===== src/rtl/uart_rx_edge_sampler_if.sv =====
// Signal bundle between the receive controller FSM (master) and the
// edge/bit timing front end (slave).
interface uart_rx_edge_sampler_if #(
  parameter int PRESCALE_W = 6
);
  logic                  RX_IN;
  logic [PRESCALE_W-1:0] prescale;
  logic                  counter_en;
  logic                  data_samp_en;
  logic [PRESCALE_W-1:0] edge_cnt;
  logic [3:0]            bit_cnt;
  logic                  sampled_bit;
  logic                  sample_valid;

  modport master (
    output RX_IN, prescale, counter_en, data_samp_en,
    input  edge_cnt, bit_cnt, sampled_bit, sample_valid
  );

  modport slave (
    input  RX_IN, prescale, counter_en, data_samp_en,
    output edge_cnt, bit_cnt, sampled_bit, sample_valid
  );
endinterface


===== src/rtl/uart_rx_edge_sampler.sv =====
// UART receive timing front end: synchronises RX_IN, counts oversampling
// edges and bit periods, and majority-votes three mid-bit samples per bit.
module uart_rx_edge_sampler #(
  parameter int SYNC_STAGES = 2,
  parameter int PRESCALE_W  = 6
) (
  input  logic                   clk,
  input  logic                   RST,
  uart_rx_edge_sampler_if.slave  bus
);

  logic                  w_rx_s;
  logic [PRESCALE_W-1:0] w_p_even;
  logic [PRESCALE_W-1:0] w_p;
  logic [PRESCALE_W-1:0] w_h;
  logic [PRESCALE_W-1:0] w_last;
  logic                  w_samp_en;

  logic [PRESCALE_W-1:0] r_edge_cnt;
  logic [3:0]            r_bit_cnt;
  logic                  r_s0;
  logic                  r_s1;
  logic                  r_sampled_bit;
  logic                  r_sample_valid;

  generate
    if (SYNC_STAGES == 0) begin : g_no_sync
      assign w_rx_s = bus.RX_IN;
    end else begin : g_sync
      logic [SYNC_STAGES-1:0] r_sync;

      // Flops reset to the idle-high line level so no false start is seen.
      always_ff @(posedge clk or posedge RST) begin
        if (RST) begin
          r_sync <= '1;
        end else begin
          r_sync[0] <= bus.RX_IN;
          for (int i = 1; i < SYNC_STAGES; i++) begin
            r_sync[i] <= r_sync[i-1];
          end
        end
      end

      assign w_rx_s = r_sync[SYNC_STAGES-1];
    end
  endgenerate

  // Odd prescale rounds down to even; anything under 6 is clamped to 6.
  assign w_p_even  = bus.prescale & ~PRESCALE_W'(1);
  assign w_p       = (w_p_even < PRESCALE_W'(6)) ? PRESCALE_W'(6) : w_p_even;
  assign w_h       = w_p >> 1;
  assign w_last    = w_p - PRESCALE_W'(1);
  assign w_samp_en = bus.counter_en & bus.data_samp_en;

  // NOTE: all state uses non-blocking assignments so every flop samples the
  // pre-edge values of its neighbours, independent of statement order.
  always_ff @(posedge clk or posedge RST) begin
    if (RST) begin
      r_edge_cnt <= '0;
      r_bit_cnt  <= '0;
    end else if (!bus.counter_en) begin
      r_edge_cnt <= '0;
      r_bit_cnt  <= '0;
    end else if (r_edge_cnt >= w_last) begin
      // >= so a prescale shrunk mid-bit wraps on the very next clock.
      r_edge_cnt <= '0;
      if (r_bit_cnt != 4'd15) begin
        r_bit_cnt <= r_bit_cnt + 4'd1;
      end
    end else begin
      r_edge_cnt <= r_edge_cnt + PRESCALE_W'(1);
    end
  end

  always_ff @(posedge clk or posedge RST) begin
    if (RST) begin
      r_s0           <= 1'b1;
      r_s1           <= 1'b1;
      r_sampled_bit  <= 1'b1;
      r_sample_valid <= 1'b0;
    end else begin
      r_sample_valid <= 1'b0;
      if (w_samp_en) begin
        if (r_edge_cnt == w_h - PRESCALE_W'(1)) begin
          r_s0 <= w_rx_s;
        end
        if (r_edge_cnt == w_h) begin
          r_s1 <= w_rx_s;
        end
        if (r_edge_cnt == w_h + PRESCALE_W'(1)) begin
          r_sampled_bit  <= (r_s0 & r_s1) | (r_s0 & w_rx_s) | (r_s1 & w_rx_s);
          r_sample_valid <= 1'b1;
        end
      end
    end
  end

  assign bus.edge_cnt     = r_edge_cnt;
  assign bus.bit_cnt      = r_bit_cnt;
  assign bus.sampled_bit  = r_sampled_bit;
  assign bus.sample_valid = r_sample_valid;

endmodule

===== src/flat_wrapper.sv =====
// flat-port wrapper written by rule: the top's interface ports become plain ports
module uart_rx_edge_sampler_flat 
#(
  parameter int SYNC_STAGES = 2,
  parameter int PRESCALE_W  = 6
)
  (clk, RST, bus_RX_IN, bus_prescale, bus_counter_en, bus_data_samp_en, bus_edge_cnt, bus_bit_cnt, bus_sampled_bit, bus_sample_valid);
  uart_rx_edge_sampler_if #(.PRESCALE_W(PRESCALE_W)) bus_i ();
  input  logic clk;
  input  logic RST;
  input wire logic [$bits(bus_i.RX_IN)-1:0] bus_RX_IN;
  input wire logic [$bits(bus_i.prescale)-1:0] bus_prescale;
  input wire logic [$bits(bus_i.counter_en)-1:0] bus_counter_en;
  input wire logic [$bits(bus_i.data_samp_en)-1:0] bus_data_samp_en;
  output wire logic [$bits(bus_i.edge_cnt)-1:0] bus_edge_cnt;
  output wire logic [$bits(bus_i.bit_cnt)-1:0] bus_bit_cnt;
  output wire logic [$bits(bus_i.sampled_bit)-1:0] bus_sampled_bit;
  output wire logic [$bits(bus_i.sample_valid)-1:0] bus_sample_valid;
  assign bus_i.RX_IN = bus_RX_IN;
  assign bus_i.prescale = bus_prescale;
  assign bus_i.counter_en = bus_counter_en;
  assign bus_i.data_samp_en = bus_data_samp_en;
  assign bus_edge_cnt = bus_i.edge_cnt;
  assign bus_bit_cnt = bus_i.bit_cnt;
  assign bus_sampled_bit = bus_i.sampled_bit;
  assign bus_sample_valid = bus_i.sample_valid;
  uart_rx_edge_sampler #(.SYNC_STAGES(SYNC_STAGES), .PRESCALE_W(PRESCALE_W)) u_core (.clk(clk), .RST(RST), .bus(bus_i));
endmodule

===== config.mk =====
export PLATFORM = ihp-sg13g2
export DESIGN_NAME = uart_rx_edge_sampler_flat
export DESIGN_NICKNAME = d
export VERILOG_FILES = /design/src/rtl/uart_rx_edge_sampler_if.sv /design/src/rtl/uart_rx_edge_sampler.sv /design/src/flat_wrapper.sv
export SDC_FILE = /design/constraint.sdc
export NUM_CORES = 1
export LEC_CHECK = 0
export CORE_ASPECT_RATIO = 1.2
export CORE_MARGIN = 25
export CORE_UTILIZATION = 30
export DETAILED_ROUTE_END_ITERATION = 12
export DONT_BUFFER_PORTS = 1
export PLACE_DENSITY = 0.44
export SLEW_MARGIN = 0
export SYNTH_ARGS = -nofsm -noshare
export SYNTH_HDL_FRONTEND = slang
export SYNTH_SLANG_ARGS = --single-unit
export TNS_END_PERCENT = 5

===== constraint.sdc =====
create_clock -name clk -period 1.26 [get_ports clk]
set_input_delay 0.126 -clock clk [delete_from_list [all_inputs] [get_ports clk]]
set_output_delay 0.126 -clock clk [all_outputs]
set_load 0.005 [all_outputs]

Yosys cells after proc, flatten, opt, wreduce, memory -nomap -nowiden
Cells that the tools add are included.
- register bits: 16
- bits of input ports: 11
- output and inout bits: 12
- word-level logic and storage cells: 38
- $add $sub $neg: 5
- order comparisons: 2
- equality and inequality tests: 6
- mux-type cells: 8
- bitwise gates (word level): 6
- reduce and logical (&&, ||, !) cells: 4
- operator list (cell ; number):
    $mux 6 ; 3
    $eq 6x6->1 ; 2
    $mux 4 ; 3
    $reduce_and 2->1 ; 4
    $add 5x1->6 const B ; 1
    $add 6x1->6 const B ; 1
    $eq 6x5->1 ; 1
    $ge 6x6->1 ; 1
    $lt 6x3->1 const B ; 1
    $sub 5x1->6 const B ; 1
    $sub 6x1->6 const B ; 1
    $add 4x1->4 const B ; 1
    $and 1x1->1 ; 4
    $ne 2x1->1 const B ; 2
    $ne 4x4->1 const B ; 1
    $mux 1 ; 2
    $or 1x1->1 ; 2

Longest topological paths before layout
Gate-level depths: netlist of run 1.
- depth in word-level cells: 6
- gate-level depth with buffers: 9

Worst setup path before layout of run 1
OpenSTA, ideal clock, no wires.
- path type: flip-flop to flip-flop
- start: reg u_core.r_edge_cnt[1], in the netlist u_core.bus.edge_cnt[1]
- end: reg u_core.r_s1
- setup time: 122 ps
- arrival time: 1068 ps
- data required time: 1138 ps
- path slack: 70 ps
- stages on the path, launching flop included: 9
- path buffers: 1
- path through: dfrbpq_1 > buf_1 > or2_1 > o21ai_1 > a22oi_1 > inv_1 > a22oi_1 > nor4_1 > mux2_1
- word-level cells in the longest chain between the ends: 2
- RTL lines (element ; RTL line ; source):
    start, declared ; uart_rx_edge_sampler.sv:19 ; logic [PRESCALE_W-1:0] r_edge_cnt;
    start signal, assigned ; uart_rx_edge_sampler.sv:71 ; r_edge_cnt <= r_edge_cnt + PRESCALE_W'(1);
    $eq 6x5->1 ; uart_rx_edge_sampler.sv:87 ; if (r_edge_cnt == w_h) begin
    $reduce_and 2->1 (no line) ; - ;
    end signal, assigned ; uart_rx_edge_sampler.sv:88 ; r_s1 <= w_rx_s;
    end, declared ; uart_rx_edge_sampler.sv:22 ; logic r_s1;
No other way between the ends.
A chain may end at the register's enable or synchronous reset.

Worst setup path in the final report of run 1
- start: reg u_core.r_edge_cnt[5], in the netlist u_core.bus.edge_cnt[5]
- end: reg u_core.r_bit_cnt[2], in the netlist u_core.bus.bit_cnt[2]
- word-level cells in the longest chain between the ends: 3
- RTL lines (element ; RTL line ; source):
    $ge 6x6->1 ; uart_rx_edge_sampler.sv:64 ; end else if (r_edge_cnt >= w_last) begin
    $ne 2x1->1 (no line) ; - ;
    $reduce_and 2->1 (no line) ; - ;
    end signal, assigned ; uart_rx_edge_sampler.sv:68 ; r_bit_cnt <= r_bit_cnt + 4'd1;
    end, declared ; uart_rx_edge_sampler.sv:20 ; logic [3:0] r_bit_cnt;
No other way between the ends.

==> results of run 1 <==
[final cells by class]
type	instances	share of cell area (%)
multi-input cells	118	51.5
repair buffers	30	10.6
inverters	13	2.86
clock buffers	5	2.94
flip-flops and latches	16	32.1
[power groups by stage]
stage	clock [mW]	combinational, mW	sequential [mW]
after global routing	0.290	0.182	0.746
after floorplan	0	0.127	0.741
after detailed placement	0	0.149	0.746
after CTS	0.265	0.154	0.739
after global placement	0	0.145	0.745
final	0.258	0.163	0.743
[layout by cell type (no fill, tap or decap), types with 3 or more instances in the layout]
| cell | count |
|---|---|
| buf_1 | 21 |
| o21ai_1 | 19 |
| nor2_1 | 15 |
| inv_1 | 13 |
| xnor2_1 | 12 |
| dfrbpq_1 | 11 |
| nand2_1 | 7 |
| a22oi_1 | 7 |
| nand4_1 | 7 |
| a21oi_1 | 6 |
| nand3_1 | 6 |
| buf_4 | 6 |
| buf_2 | 6 |
| dfrbpq_2 | 5 |
| nand3b_1 | 4 |
| mux2_1 | 4 |
| nor3_2 | 3 |
| xor2_1 | 3 |
| or3_1 | 3 |
| nand2b_1 | 3 |
| nor3_1 | 3 |
[layer usage]
metal | share of wire (%) | vias up
Metal3 | 40 | 20
Metal1 | - | 606
Metal2 | 59 | 502
Metal5 | 0 | -
Metal4 | 1.1 | 0
[stage by stage]
stage          hold WS (ns)  total power [mW]  worst slack (ns)  instance area, um2  util (%)
3_3_place_gp          0.180             0.890          -0.00102                2280      32.3
5_1_grt              0.0206              1.22           -0.0458                2470      35.0
4_1_cts              0.0245              1.16           0.00143                2400      34.1
2_1_floorplan         0.177             0.868            0.0703                2200         -
3_5_place_dp          0.182             0.895           -0.0459                2280      32.3
6_report             0.0299              1.16            0.0242                2470      35.0
[what timing repair did]
action	CTS	global route
pin swaps	1	8
hold endpoints to repair	1	0
hold buffers	1	0
setup endpoints to repair	10	13
setup buffers	1	3
resized for setup	6	10
[flip-flops by register name, summed over array words and instances (netlist names)]
signal and flops:
u_core.bus.bit_cnt 4, u_core.bus.sample_valid 1, u_core.r_s0 1, u_core.bus.edge_cnt 6, u_core.bus.sampled_bit 1, u_core.g_sync.r_sync 2, u_core.r_s1 1
[worst paths after layout]
path / to
worst max-delay path: u_core.bus.bit_cnt[2]
worst min-delay path: u_core.bus.bit_cnt[3]
worst max register to register: u_core.bus.bit_cnt[2]
worst min register to register: u_core.g_sync.r_sync[1]
max in group asynchronous: u_core.r_s1
min in group asynchronous: u_core.bus.sampled_bit
[kinds of logic after synthesis]
kind of cell	count (synthesis)	synth area share, %
AND/OR/NAND/NOR	65	27.9
flip-flops	16	35.6
XOR/XNOR	15	9.89
multiplexers	4	3.30
AO/OA/AOI/OAI	34	14.9
buffers and inverters	24	8.40
==> qor.txt, run 1 <==
Detail Placement HPWL: 3730 um
Placed cell count: 172
I/O pins: 23
Cell family with most CP delay: simple AND/OR/NAND/NOR gates
Commonest cells post-synth: o21ai_1 (19), dfrbpq_1 (16), nor2_1 (15), inv_1 (13), xnor2_1 (12)
Max incr delay on CP: 0.22 ns
Hold-critical path depth: 1
Clock Latency Late Sink: 0.18 ns
GRT Residual Overflow: 0
Most common flop cell mapped by yosys: dfrbpq_1
Post-synthesis cell count: 158
Power share of the combinational group: 14.0%
Drt initial violations: 37
Synth area leaders: dfrbpq_1 (36%), xnor2_1 (7.9%), o21ai_1 (7.8%), nor2_1 (4.9%), nand4_1 (3.5%)
Count leader, synth: o21ai_1
FP Rows: 24
Post-Syn Area: 2200 um2
Sequential share of power: 63.8%
Number of global-route vias before repair: 1117
First-pass GRT wire length: 7320 um
Area occupied by multi-input gates: 1270 um2
CP max stage cell: dfrbpq_2
CP startpoint kind: register
Setup tns final: 0 ns
GPL Wtd Cong: 0.508
Ys Warns: 1
Min-Delay Path Class: in2reg
Finish-stage setup viols: 0
Switching power: 213 uW
Nets: 195
Top cell by count, worst path: a22oi_1
Max_slew headroom: 91.5%
Via count: 1128
Chip height: 144 um
Max-cap violation count: 0
Critical path depth: 8
Vias/cell: 6.20
Internal power: 951 uW
CP Class: reg2reg
Grt Metal4 use: 0%
Aggregate global-route resource usage: 3.60%
Reg2Reg Setup Slack: 0.02 ns
Register area share after synthesis: 35.6%
Max-slew violations: 0
Max FO, Critical Path: 8
Die area: 18400 um2
Mapped Avg Cell Area: 13.9 um2
Layout area overhead: 12.2%
Share of layout cells above drive strength 1: 14.8%
Metal3 Use GR: 5.14%
Worst path arrival time: 1.30 ns
# port buffers: 0
Max-fanout violation count: 0
Fin cells: 182
Final min period: 1.24 ns
PwrDens: 471 nW/um2
DR DRC count: 0
N_taps: 0
Crit path capture type: register
GR peak layer: Metal2
Core ar.: 7050 um2
Post-Route WL: 4670 um
CTS tree: done
VDD IR-drop max: 0.766 mV
GR Util Metal2: 9.84%
Post-synthesis register bit count: 16
Final Hold Viols: 0
Cell taking the most area after synthesis: dfrbpq_1
Metal4 routed WL: 50 um
Synth cell types: 28
Worst hold start: bus_counter_en
Worst slew pin tran: 0.212 ns
Switching Share: 18.3%
WL Metal3: 1870 um
CTS H-Tree Depth: 2
Post-route ant nets: 0
Reg2reg path depth: 8
Fin crit share: 98.1%
Pleak: 292 nW
WP data required: 1.32 ns
Fmax: 809 MHz
Crit path from: u_core.bus.edge_cnt[5]
Clock buffer count from CTS: 5
Synth top area share: 35.6%
Max Buffers Root-to-Sink: 2
DR pass1 iterations: 4
Starting Density: 31.2%
Clock slew at reported path FFs: 0.04 ns
Clock root cell: buf_4
Antenna diode count: 0
RSZ-0062 raised after global routing: true
Syn nets: 169
Worst Skew: 0.00167 ns
Largest net degree at the start of global routing: 16
Die X-Extent: 128 um
Worst flop-to-flop path startpoint: u_core.bus.edge_cnt[5]
Worst-path cell chain: nor2b_2 > nand4_1 > and4_1 > a22oi_1 > a22oi_1 > buf_4 > o21ai_1 > nor2b_1
Outcome: finished, final reports clean
Crit path buffers/inverters: 1
Routed wire length per instance: 25.7 um
Register Area: 793 um2
Clk pwr share: 22.2%
Metal2 Wirelength: 2760 um
Initial antenna violation count: 0
Fill count: 491
Clock Sinks: 16
Note: power is estimated with default switching activity, not from simulation.
==> run 2, diff against run 1 <==
--- a/config.mk
+++ b/config.mk
@@ -9,6 +9,7 @@
 export CORE_MARGIN = 25
-export CORE_UTILIZATION = 30
+export CORE_UTILIZATION = 40
+export CTS_CLUSTER_DIAMETER = 30
 export DETAILED_ROUTE_END_ITERATION = 12
 export DONT_BUFFER_PORTS = 1
-export PLACE_DENSITY = 0.44
+export PLACE_DENSITY = 0.56
 export SLEW_MARGIN = 0
--- a/constraint.sdc
+++ b/constraint.sdc
@@ -3,2 +3,2 @@
 set_output_delay 0.126 -clock clk [all_outputs]
-set_load 0.005 [all_outputs]
+set_load 0.01 [all_outputs]
==> run 2 against run 1 <==
  * Register-to-register slack barely moved
  * Largest power group unchanged
  * Final cell count fell by 2.7%
  * Clock power fell by 2%
  * Global-route usage rose by 0.38 points
  * Critical endpoint unchanged
  * Non-clock buffer count fell by 5
  * Combinational power rose by 2%
  * Routed wire length fell by 3.2%
  * Critical path depth rose by 1
  * Highest routed layer unchanged
==> qor.txt, run 2 (synthesis gave the netlist of run 1 again) <==
Core ar.: 5330 um2
Setup slack after layout: 0.0349 ns
Clock slew at reported path FFs: 0.03 ns
Fill count: 338
Chip height: 131 um
Worst hold start: bus_counter_en
Final Hold Viols: 0
Outcome: finished, final reports clean
Clock Latency Late Sink: 0.18 ns
DR DRC count: 0
Setup tns final: 0 ns
Max reg flops: 6
Initial antenna violation count: 0
Routed wire length per instance: 25.6 um
Worst-path cell chain: nand2_2 > a22oi_1 > nand4_1 > buf_2 > o21ai_1 > a22oi_1 > buf_4 > o21ai_1 > nor2b_1
Antenna diode count: 0
CP startpoint kind: register
Largest net degree at the start of global routing: 16
Pleak: 190 nW
Crit path from: u_core.bus.edge_cnt[1]
Power share of the combinational group: 14.3%
Max incr delay on CP: 0.21 ns
Drt initial violations: 97
First-pass GRT wire length: 6880 um
Die area: 15500 um2
I/O pins: 23
PwrDens: 477 nW/um2
GPL Wtd Cong: 0.510
Clock Sinks: 16
GRT Residual Overflow: 0
Clk pwr share: 21.8%
Aggregate global-route resource usage: 3.98%
Clock root cell: buf_4
Vias/cell: 6.40
WP data required: 1.32 ns
Commonest cells after routing, fill and taps aside: o21ai_1 (19), buf_1 (16), nor2_1 (15), inv_1 (13), xnor2_1 (12)
Fmax: 816 MHz
Nets: 190
Max-slew violations: 0
DR pass1 iterations: 4
Fin cells: 177
Placed cell count: 165
Area occupied by multi-input gates: 1270 um2
Layout area overhead: 10.9%
Worst slew pin tran: 0.196 ns
N_taps: 0
Sequential share of power: 63.9%
CTS tree: done
CP max stage cell: dfrbpq_2
Hold Slack: 0.0354 ns
Max-cap violation count: 0
RSZ-0062 raised after global routing: true
Commonest non-fill, non-tap cell in the layout: o21ai_1
Number of global-route vias before repair: 1064
Share of layout cells above drive strength 1: 15.3%
Max-fanout violation count: 0
Finish-stage setup viols: 0
Post-Route WL: 4520 um
Starting Density: 41.3%
Worst flop-to-flop path startpoint: u_core.bus.edge_cnt[1]
Crit path capture type: register
Post-Place Setup Slack: -0.0598 ns
Fin crit share: 97.2%
CP Class: reg2reg
Via count: 1132
Post-route ant nets: 0
CTS H-Tree Depth: 2
Switching Share: 18.1%
Max Buffers Root-to-Sink: 2
VDD IR-drop max: 1.26 mV
# port buffers: 0
Detail Placement HPWL: 3550 um
Internal power: 952 uW
Max FO, Critical Path: 8
Worst path arrival time: 1.29 ns
FP Rows: 21
Final min period: 1.23 ns
Max_slew headroom: 92.2%
Clock buffer count from CTS: 5
Register Area: 793 um2
Switching power: 211 uW
Worst Skew: 0.000968 ns
Die X-Extent: 118 um
Min-Delay Path Class: in2reg
## run 2: cell types whose count changed in the layout (fill, tap and decap cells not counted)
| cell | change |
|---|---|
| buf_1 | -5 |
| nor2b_2 | +1 |
| nor4_2 | -1 |
| buf_8 | +1 |
| nor2b_1 | -1 |
| nor4_1 | +1 |
| buf_2 | -1 |
## run 2: cell type report
cell class,instances,area share [%]
Timing Repair Buffer,25,9.81
Clock buffer,5,2.97
Sequential cell,16,32.5
Inverter,13,2.90
Multi-Input combinational cell,118,51.9
## run 2: critical path, delay by kind of cell (launching register included)
| kind | cells | cell delay (ns) |
|---|---|---|
| and+or+nand+nor | 3 | 0.30 |
| buffers and inverters | 2 | 0.23 |
| AOI/OAI and AO/OA | 4 | 0.38 |
| DFF | 1 | 0.21 |
## run 2: path summary, 6_finish.rpt
| check | cells past startpoint | slack, ns | endpoint |
|---|---|---|---|
| worst max-delay path | 9 | 0.03 | u_core.bus.bit_cnt[2] |
| min in group asynchronous | 1 | 0.21 | u_core.g_sync.r_sync[0] |
| worst max register to register | 9 | 0.03 | u_core.bus.bit_cnt[2] |
| worst min-delay path | 1 | 0.04 | u_core.bus.bit_cnt[3] |
| worst min register to register | 0 | 0.20 | u_core.g_sync.r_sync[1] |
| max in group asynchronous | 2 | 0.80 | u_core.bus.bit_cnt[0] |
## run 2: what timing repair did
action | CTS | global route
resized for setup | 6 | 11
pin swaps | 2 | 9
hold buffers | 1 | 0
hold endpoints to repair | 1 | 0
endpoints found under the setup margin | 10 | 13
setup buffers | 1 | 5
## run 2: power by group through the flow
stage | Combinational, mW | Sequential [mW] | Clock, mW
final | 0.167 | 0.744 | 0.253
after global routing | 0.182 | 0.747 | 0.286
after CTS | 0.154 | 0.740 | 0.262
after detailed placement | 0.148 | 0.746 | 0
after global placement | 0.145 | 0.745 | 0
after floorplan | 0.127 | 0.743 | 0
## run 2: layer usage
layer	up-vias	wire, um	GRT usage (%)
Metal3	18	1890	5.96
Metal5	-	0	0
Metal1	598	-	-
Metal4	0	50	0
Metal2	516	2580	10.5
## run 2: metrics by stage
| stage | instance area (um2) | util (%) | power, mW |
|---|---|---|---|
| finish | 2440 | 45.8 | 1.16 |
| global route | 2440 | 45.8 | 1.21 |
| CTS | 2340 | 43.9 | 1.16 |
| detailed placement | 2230 | 41.8 | 0.895 |
| global placement | 2230 | 41.8 | 0.890 |
| floorplan | 2200 | - | 0.870 |
